`src/rtl/alu4_seq_pkg.sv`:
```
// rtl/alu4_seq_pkg.sv - shared opcodes, FSM state encoding and flag ordering for alu4_acc_seq
package alu4_seq_pkg;

  // ALU opcodes, forwarded to the alu4 untouched
  localparam logic [2:0] OP_NOT_A = 3'b000;
  localparam logic [2:0] OP_NOT_B = 3'b001;
  localparam logic [2:0] OP_AND   = 3'b010;
  localparam logic [2:0] OP_OR    = 3'b011;
  localparam logic [2:0] OP_XOR   = 3'b100;
  localparam logic [2:0] OP_XNOR  = 3'b101;
  localparam logic [2:0] OP_ADD   = 3'b110;
  localparam logic [2:0] OP_SUB   = 3'b111;

  // 2'd3 is unused and falls back to idle
  typedef enum logic [1:0] {
    ST_IDLE = 2'd0,
    ST_EXEC = 2'd1,
    ST_DONE = 2'd2
  } state_t;

  // flag vector layout {c,n,z,v}
  localparam int FLAG_C = 3;
  localparam int FLAG_N = 2;
  localparam int FLAG_Z = 1;
  localparam int FLAG_V = 0;

  typedef logic [3:0] flags_t;

  function automatic flags_t load_flags(input logic [3:0] value);
    flags_t f;
    f         = '0;
    f[FLAG_N] = value[3];
    f[FLAG_Z] = (value == 4'd0);
    return f;
  endfunction

endpackage

```
`src/rtl/alu4_acc_seq.sv`:
```
// rtl/alu4_acc_seq.sv - accumulator command sequencer feeding a 4-bit ALU; ALU4_SEQ_STICKY_V_EN makes out_v sticky
module alu4_acc_seq
  import alu4_seq_pkg::*;
#(
  parameter int CNT_W = 8
) (
  input  logic             clk,
  input  logic             reset_n,
  input  logic             in_valid,
  output logic             in_ready,
  input  logic             in_load,
  input  logic [2:0]       in_op,
  input  logic [3:0]       in_b,
  output logic [3:0]       alu_a,
  output logic [3:0]       alu_b,
  output logic [2:0]       alu_op,
  input  logic [3:0]       alu_result,
  input  logic             alu_c,
  input  logic             alu_n,
  input  logic             alu_z,
  input  logic             alu_v,
  output logic             out_valid,
  input  logic             out_ready,
  output logic [3:0]       out_result,
  output logic             out_c,
  output logic             out_n,
  output logic             out_z,
  output logic             out_v,
  output logic [CNT_W-1:0] op_cnt
);

  state_t           state;
  logic [3:0]       acc;
  logic [3:0]       b_reg;
  logic [2:0]       op_reg;
  logic             load_reg;
  flags_t           flags;
  logic [CNT_W-1:0] cnt;
  logic             v_next;

  // overflow flag update for an ALU (non-load) command
`ifdef ALU4_SEQ_STICKY_V_EN
  assign v_next = flags[FLAG_V] | alu_v;
`else
  assign v_next = alu_v;
`endif

  // single FSM: command capture, accumulator/flag writeback, result handshake
  always_ff @(posedge clk) begin
    if (!reset_n) begin
      state     <= ST_IDLE;
      acc       <= 4'd0;
      b_reg     <= 4'd0;
      op_reg    <= 3'd0;
      load_reg  <= 1'b0;
      flags     <= '0;
      cnt       <= '0;
      in_ready  <= 1'b1;
      out_valid <= 1'b0;
    end else begin
      case (state)
        ST_IDLE: begin
          if (in_valid) begin
            b_reg    <= in_b;
            op_reg   <= in_op;
            load_reg <= in_load;
            in_ready <= 1'b0;
            state    <= ST_EXEC;
          end
        end
        ST_EXEC: begin
          if (load_reg) begin
            acc   <= b_reg;
            flags <= load_flags(b_reg);
          end else begin
            acc   <= alu_result;
            flags <= {alu_c, alu_n, alu_z, v_next};
          end
          cnt       <= cnt + 1'b1;
          out_valid <= 1'b1;
          state     <= ST_DONE;
        end
        ST_DONE: begin
          if (out_ready) begin
            out_valid <= 1'b0;
            in_ready  <= 1'b1;
            state     <= ST_IDLE;
          end
        end
        default: begin
          in_ready  <= 1'b1;
          out_valid <= 1'b0;
          state     <= ST_IDLE;
        end
      endcase
    end
  end

  // operand a is the accumulator itself; b and op come from the captured command
  assign alu_a      = acc;
  assign alu_b      = b_reg;
  assign alu_op     = op_reg;
  assign out_result = acc;
  assign out_c      = flags[FLAG_C];
  assign out_n      = flags[FLAG_N];
  assign out_z      = flags[FLAG_Z];
  assign out_v      = flags[FLAG_V];
  assign op_cnt     = cnt;

endmodule

```
`config.mk`:
```
export PLATFORM = asap7
export DESIGN_NAME = alu4_acc_seq
export DESIGN_NICKNAME = d
export VERILOG_FILES = /design/src/rtl/alu4_seq_pkg.sv /design/src/rtl/alu4_acc_seq.sv
export SDC_FILE = /design/constraint.sdc
export NUM_CORES = 1
export LEC_CHECK = 0
export BUFFER_PORTS_ARGS = -buffer_cell BUFx2_ASAP7_75t_R
export CAP_MARGIN = 20
export CORE_ASPECT_RATIO = 0.75
export CORE_MARGIN = 0.5
export CORE_UTILIZATION = 51
export CORNER = BC
export CTS_CLUSTER_SIZE = 8
export DETAILED_ROUTE_END_ITERATION = 12
export PLACE_DENSITY = 0.86
export SYNTH_ARGS = -nofsm -noshare
export SYNTH_HDL_FRONTEND = slang
export SYNTH_SLANG_ARGS = --single-unit
```
`constraint.sdc`:
```
# times in ps, capacitances in fF
create_clock -name clk -period 210 [get_ports clk]
set_input_delay 31.5 -clock clk [delete_from_list [all_inputs] [get_ports clk]]
set_output_delay 31.5 -clock clk [all_outputs]
set_load 0.5 [all_outputs]
```
==> results of run 1 <==
-- final cells by class --
type / count / area [um^2]
timing repair buffer: 50 / 3.67
fill: 202 / 12.8
inverter: 30 / 1.36
multi-input combinational: 81 / 8.09
tap: 38 / 1.11
sequential: 28 / 8.16
clock buffer: 3 / 0.219
-- worst max-delay path, delay by kind of cell (launching register included) --
family | cells | cell delay, ps
compound gates | 1 | 21
buf+inv | 1 | 16
flops | 1 | 60
simple gates | 2 | 73
-- power breakdown --
group          internal (mW)  switching [mW]  total (mW)
Combinational         0.0456          0.0318      0.0774
Sequential             0.216          0.0109       0.227
Clock                 0.0197          0.0547      0.0744
Total                  0.282          0.0974       0.379
-- cell families after synthesis --
group | after synthesis
AO/OA/AOI/OAI | 38
XOR/XNOR | 2
buffers and inverters | 41
flip-flops | 28
AND/OR/NAND/NOR | 41
-- metrics by stage --
| stage | power (mW) | utilization (%) | cells | hold slack [ps] |
|---|---|---|---|---|
| floorplan | 0.291 | - | 150 | 32.2 |
| global placement | 0.311 | 63.2 | 227 | 47.5 |
| detailed placement | 0.312 | 63.2 | 227 | 47.5 |
| CTS | 0.381 | 63.8 | 230 | 5.22 |
| global route | 0.389 | 63.8 | 230 | 4.53 |
| finish | 0.379 | 63.8 | 230 | 6.22 |
-- per-layer routing --
layer  global-route usage, %  wire length, um
M5                      1.35                9
M2                      20.3              124
M6                         0                0
M3                      16.5              143
M4                      4.24               41
M7                         0                0
-- path summary, 6_finish.rpt --
| kind | start | endpoint | slack, ps | depth (start not counted) |
|---|---|---|---|---|
| setup / recovery | state[0] | alu_b[2] | 29 | 4 |
| hold / removal | in_valid | state[0] | 6 | 2 |
| setup reg to reg | state[0] | alu_b[2] | 29 | 4 |
| hold reg to reg | op_cnt[3] | op_cnt[3] | 49 | 2 |
-- cell usage after synthesis (2+ instances only) --
library cell and instances:
AND2x2 11, AND3x1 6, AND5x1 4, AO21x1 13
AO22x1 2, BUFx2 9, DFFHQNx1 28, INVx1 28
NAND2x1 10, NOR2x1 2, OA211x2 14, OA21x2 7
OR3x1 3, XNOR2x2 2
==> results.sh, run 1 <==
export IMPL_critPathRequiredTime_ps=239
export IMPL_vias=1427
export IMPL_cts_tree="done"
export IMPL_die_w_um=7.96
export IMPL_synth_adder_area_share_pct=0
export IMPL_power_density_cell_area_nw_per_um2=16800
export IMPL_path_cells="INVx3, OR3x1, NAND2x1, OA211x2"
export IMPL_wl_per_cell_um=1.39
export IMPL_setup_viol=0
export IMPL_diodes=0
export IMPL_place_congestion=0.504
export IMPL_grt_pass1_vias=1320
export IMPL_netlist_top_cell_by_area="DFFHQNx1"
export IMPL_largest_register_ffs=8
export IMPL_status="finished, final reports clean"
export IMPL_cts_buffer_depth=2
export IMPL_cts_setup_buffers=0
export IMPL_dieArea_um2=49.5
export IMPL_wl_um=319
export IMPL_power_leakage_nw=14.0
export IMPL_drtAntennaViolNets=0
export IMPL_critPathArrivalTime_ps=210
export IMPL_finalClockSkew_ps=3.11
export IMPL_h_tree_depth=1
export IMPL_core_area_um2=35.5
export IMPL_root_buffer="BUFx2"
export IMPL_dpl_cell_area_um2=22.4
export IMPL_first_pass_iters=3
export IMPL_synth_compound_area_share_pct=21.4
export IMPL_cp_max_fo=16
export IMPL_synth_comb_area_leader="compound AO/OA/AOI/OAI gates"
export IMPL_cts_inserted_buffers=3
export IMPL_synth_xor_area_share_pct=1.73
export IMPL_ys_ff_latch=28
export IMPL_overflow=0
export IMPL_cp_end_kind="flop"
export IMPL_viasPerCell=6.20
export IMPL_final_common_cell="BUFx2"
export IMPL_fin_area_um2=22.6
export IMPL_tightest_slew_ps=91.9
export IMPL_cts_sinks=28
export IMPL_start_util_pct=52.3
export IMPL_netlist_area_um2=18.5
export IMPL_fin_setup_tns_ps=0
export IMPL_async_flop_share_pct=0
export IMPL_fin_crit_ps=181
export IMPL_clk_latency_ps=37
export IMPL_pre_cts_ws_ps=30.2
export IMPL_fp_row_count=19
export IMPL_die_height_um=6.22
export IMPL_io_buffers=48
export IMPL_synth_ff_type="DFFHQNx1"
export IMPL_finalHoldViolations=0
export IMPL_area_growth_pct=22.0
export IMPL_yosysTopAreaCellShare_pct=44.1
export IMPL_fin_ws_ps=28.9
export IMPL_dr_first_iter_drc_count=27
export IMPL_ys_seq_area_share_pct=44.1
export IMPL_hold_class="in -> reg"
export IMPL_syn_mean_instance_area_um2=0.124
export IMPL_grt_pass1_wl_um=533
export IMPL_synthDistinctLibCells=25
export IMPL_ir_drop_mv=4.35
export IMPL_critical_path_slowest_cell="DFFHQNx1"
export IMPL_grt_start_max_net_pins=19
export IMPL_yosys_warnings=1
export IMPL_maxCapViolCount=0
export IMPL_final_cell_mix="BUFx2, INVx1, DFFHQNx1, OA211x2, AO21x1"
export IMPL_ios=49
export IMPL_cts_reportedPaths_clkPinSlew_ps=30
export IMPL_synthTopCellsByArea="DFFHQNx1, OA211x2, INVx1, AO21x1, AND2x2"
export IMPL_place_hpwl_um=255
export IMPL_nNetsFinal=214
export IMPL_cp_start_kind="flop"
export IMPL_grt_total_usage_pct=8.65
export IMPL_rsz0062_at_grt="no"
export IMPL_worstSetupPathType="reg -> reg"
export IMPL_layout_drive_gt1_share_pct=47.9
export IMPL_drt_drc_violations_left=0
export IMPL_critPathMaxStageDelay_ps=60
export IMPL_hold_buffers=0
export IMPL_fin_crit_sh_pct=86.2
export IMPL_fmax_mhz=5520
export IMPL_final_max_slew_viol_count=0
export IMPL_postSynthCellCount=150
export IMPL_slew_limit_headroom_pct=71.3
export IMPL_post_cts_resized=0
export IMPL_synthSimpleGateAreaFrac_pct=20.5
export IMPL_syn_nets=170
No activity file was read; power rests on OpenSTA's default activity.
==> run 2: changes to the inputs <==
GPL_TIMING_DRIVEN = 0   (was unset)
REMOVE_ABC_BUFFERS = 1   (was unset)
==> results.sh, run 2 (synthesis gave the netlist of run 1 again) <==
export IMPL_core_area_um2=35.5
export IMPL_hold_class="in -> reg"
export IMPL_fin_crit_sh_pct=94.4
export IMPL_path_cells="INVx1, OR3x1, NAND2x1, OA211x2"
export IMPL_overflow=0
export IMPL_critPathMaxStageDelay_ps=65
export IMPL_power_leakage_nw=13.9
export IMPL_rsz0062_at_grt="no"
export IMPL_drt_drc_violations_left=0
export IMPL_wl_um=332
export IMPL_h_tree_depth=1
export IMPL_dieArea_um2=49.5
export IMPL_drtAntennaViolNets=0
export IMPL_worstSetupPathType="reg -> reg"
export IMPL_hold_end="state[0]"
export IMPL_tightest_slew_ps=95.0
export IMPL_dpl_cell_area_um2=22.2
export IMPL_place_congestion=0.501
export IMPL_setup_viol=0
export IMPL_status="finished, final reports clean"
export IMPL_die_height_um=6.22
export IMPL_grt_pass1_wl_um=533
export IMPL_maxCapViolCount=0
export IMPL_critical_path_slowest_cell="DFFHQNx1"
export IMPL_cts_sinks=28
export IMPL_cts_reportedPaths_clkPinSlew_ps=33
export IMPL_ir_drop_mv=4.84
export IMPL_post_cts_resized=0
export IMPL_critPathArrivalTime_ps=227
export IMPL_final_cell_mix="BUFx2, INVx1, DFFHQNx1, OA211x2, AO21x1"
export IMPL_fin_ws_ps=11.8
export IMPL_wl_per_cell_um=1.45
export IMPL_largest_register_ffs=8
export IMPL_slew_limit_headroom_pct=70.3
export IMPL_fin_area_um2=22.6
export IMPL_start_util_pct=52.3
export IMPL_place_hpwl_um=255
export IMPL_worst_r2r_startpoint="state[1]"
export IMPL_cts_setup_buffers=0
export IMPL_hold_depth=2
export IMPL_cts_buffer_depth=2
export IMPL_fin_setup_tns_ps=0
export IMPL_dr_first_iter_drc_count=36
export IMPL_layout_drive_gt1_share_pct=47.6
export IMPL_final_common_cell="BUFx2"
export IMPL_fmax_mhz=5050
export IMPL_power_density_cell_area_nw_per_um2=17500
export IMPL_rrSetupSlack_ps=12
export IMPL_hold_buffers=0
export IMPL_final_max_slew_viol_count=0
export IMPL_area_growth_pct=21.7
export IMPL_ios=49
export IMPL_first_pass_iters=3
export IMPL_critPathRequiredTime_ps=239
export IMPL_cp_max_fo=16
export IMPL_cts_tree="done"
export IMPL_holdWs_ps=5.53
export IMPL_min_delay_start="in_valid"
export IMPL_finalClockSkew_ps=2.84
export IMPL_numPlacedInstances=225
export IMPL_fin_crit_ps=198
export IMPL_r2r_cells=4
export IMPL_grt_start_max_net_pins=31
export IMPL_cts_inserted_buffers=3
export IMPL_root_buffer="BUFx2"
export IMPL_clk_latency_ps=37
export IMPL_r2r_end="alu_op[2]"
export IMPL_grt_total_usage_pct=8.78
export IMPL_vias=1443
export IMPL_grt_pass1_vias=1329
export IMPL_pre_cts_ws_ps=16.0
export IMPL_die_w_um=7.96
export IMPL_nNetsFinal=212
export IMPL_finalHoldViolations=0
export IMPL_fp_row_count=19
export IMPL_cp_start_kind="flop"
export IMPL_viasPerCell=6.30
export IMPL_diodes=0
export IMPL_io_buffers=48
export IMPL_cp_end_kind="flop"
export IMPL_layoutNonFillerInstCount=229
==> run 2: changes by cell type in the layout (fill, tap and decap cells not counted) <==
cell	previous run	this run
BUFx4f	0	1
BUFx3	2	0
==> run 2: worst max-delay path by stage <==
stage,start,end,cells after the start
4_1_cts,state[1],alu_b[3],4
3_3_place_gp,state[1],alu_b[0],4
5_1_grt,state[1],alu_op[1],4
6_report,state[1],alu_op[2],4
2_1_floorplan,state[1],alu_b[0],4
3_5_place_dp,state[1],alu_b[1],4
==> run 2: cell type report <==
type                       count  area [um^2]
multi-input combinational     81         8.09
sequential                    28         8.16
tap                           38         1.11
inverter                      30         1.36
clock buffer                   4        0.335
timing repair buffer          48         3.50
fill                         200         12.9
==> run 2: critical path: cells and delay by family (launching register included) <==
kind / cells / cell delay (ps)
buf+inv: 1 / 23
flops: 1 / 65
compound gates: 1 / 22
simple gates: 2 / 78
==> run 2: per-layer routing <==
layer / routed length, um / vias up / track usage (%) / part of all wire [%]
M1: - / 573 / - / -
M2: 118 / 732 / 18.6 / 36
M3: 164 / 109 / 18.4 / 49
M4: 34 / 29 / 2.65 / 10
M5: 14 / 0 / 3.28 / 4.2
M6: 0 / 0 / 0 / 0
M7: 0 / - / 0 / 0
==> run 2: per-stage QoR <==
stage	power [mW]	utilization [%]
after floorplan	0.282	-
after global placement	0.310	62.7
after global routing	0.404	63.6
final	0.394	63.6
after CTS	0.395	63.6
after detailed placement	0.312	62.7
==> run 2: where the power goes <==
group	internal, mW	total [mW]	switching [mW]
clock network	0.0311	0.0901	0.0590
logic	0.0448	0.0759	0.0310
registers	0.216	0.228	0.0120
total	0.292	0.394	0.102
==> run 3: changes to the inputs <==
PLACE_DENSITY = 0.83   (was 0.86)
==> results.sh, run 3 (synthesis gave the netlist of run 1 again) <==
export IMPL_overflow=0
export IMPL_cts_inserted_buffers=3
export IMPL_slew_limit_headroom_pct=70.1
export IMPL_clk_latency_ps=39
export IMPL_tightest_slew_ps=95.7
export IMPL_start_util_pct=52.3
export IMPL_status="finished, final reports clean"
export IMPL_power_density_cell_area_nw_per_um2=17500
export IMPL_cts_tree="done"
export IMPL_cp_depth=4
export IMPL_rrSetupSlack_ps=11
export IMPL_setup_viol=0
export IMPL_post_cts_resized=0
export IMPL_wl_per_cell_um=1.44
export IMPL_r2r_end="alu_b[0]"
export IMPL_grt_start_max_net_pins=31
export IMPL_cp_end_kind="flop"
export IMPL_grt_total_usage_pct=8.46
export IMPL_wl_m3_um=161
export IMPL_power_leakage_nw=13.9
export IMPL_fp_row_count=19
export IMPL_cts_buffer_depth=2
export IMPL_viasPerCell=6.14
export IMPL_path_cells="INVx1, OR3x1, NAND2x1, OA211x2"
export IMPL_finalHoldViolations=0
export IMPL_cp_start_kind="flop"
export IMPL_critical_path_slowest_cell="DFFHQNx1"
export IMPL_critPathMaxStageDelay_ps=65
export IMPL_cts_reportedPaths_clkPinSlew_ps=34
export IMPL_place_hpwl_um=253
export IMPL_final_cell_mix="BUFx2, INVx1, DFFHQNx1, OA211x2, AO21x1"
export IMPL_worstSetupPathType="reg -> reg"
export IMPL_multi_input_area_um2=8.09
export IMPL_cp_max_fo=16
export IMPL_root_buffer="BUFx2"
export IMPL_ios=49
export IMPL_path_buf_inv=1
export IMPL_hold_class="in -> reg"
export IMPL_p_total_mw=0.395
export IMPL_final_common_cell="BUFx2"
export IMPL_final_max_slew_viol_count=0
export IMPL_worst_r2r_startpoint="state[1]"
export IMPL_fin_ws_ps=10.6
export IMPL_drtAntennaViolNets=0
export IMPL_dr_first_iter_drc_count=19
export IMPL_maxCapViolCount=0
export IMPL_finalClockSkew_ps=4.00
export IMPL_critPathArrivalTime_ps=229
export IMPL_die_w_um=7.96
export IMPL_holdWs_ps=4.01
export IMPL_layout_drive_gt1_share_pct=47.6
export IMPL_dieArea_um2=49.5
export IMPL_h_tree_depth=1
export IMPL_grt_pass1_wl_um=509
export IMPL_cts_setup_buffers=0
export IMPL_r2r_cells=4
export IMPL_wl_m4_um=31
export IMPL_drt_drc_violations_left=0
export IMPL_nNetsFinal=212
export IMPL_diodes=0
export IMPL_path_delay_family="simple AND/OR/NAND/NOR gates"
export IMPL_pre_cts_ws_ps=15.0
export IMPL_hold_depth=2
export IMPL_vias=1406
export IMPL_die_height_um=6.22
export IMPL_io_buffers=48
export IMPL_crit_path_end="alu_b[0]"
export IMPL_wl_um=330
export IMPL_core_area_um2=35.5
export IMPL_worstSetupStartpoint="state[1]"
export IMPL_regArea_um2=8.16
export IMPL_fin_setup_tns_ps=0
export IMPL_hold_buffers=0
export IMPL_fin_crit_ps=199
export IMPL_ir_drop_mv=4.91
export IMPL_fin_crit_sh_pct=94.9
export IMPL_fmax_mhz=5020
export IMPL_grt_pass1_vias=1297
export IMPL_critPathRequiredTime_ps=239
export IMPL_fill_cells=188
export IMPL_place_congestion=0.481
export IMPL_routedLengthm2_um=123
export IMPL_largest_register_ffs=8
export IMPL_first_pass_iters=3
export IMPL_cts_sinks=28
export IMPL_area_growth_pct=21.7
export IMPL_rsz0062_at_grt="no"
[run 3: cell counts in the layout (fill, tap and decap cells not counted)]
Identical to the previous run, type by type.
[run 3: worst min path at each step]
stage	start	endpoint	slack, ps
floorplan	reset_n	in_ready	27
global placement	in_valid	state[0]	47
detailed placement	in_valid	state[0]	47
global route	in_valid	state[0]	2
CTS	in_valid	state[0]	3
finish	in_valid	state[0]	4
[run 3: where the power goes]
part / switching (mW) / leakage [nW] / internal (mW)
registers: 0.0116 / 4.54 / 0.216
clock network: 0.0603 / 0.217 / 0.0311
logic: 0.0305 / 9.18 / 0.0448
[run 3: final cells by class]
class                      instances  area share (%)
clock buffer                       4            1.49
inverter                          30            6.01
multi-input combinational         81            35.9
sequential                        28            36.2
tap                               38            4.91
timing repair buffer              48            15.5
[run 3: through the flow]
step	utilization [%]	instances	instance area, um^2
detailed placement	62.7	225	22.2
CTS	63.6	229	22.6
global placement	62.7	225	22.2
global route	63.6	229	22.6
floorplan	-	139	17.6
finish	63.6	229	22.6
[run 3: per-layer routing]
metal	global-route usage, %	part of all wire (%)
M2	18.2	37
M3	17.1	49
M4	3.27	9.4
M5	3.08	4.2
M6	0	0
M7	0	0
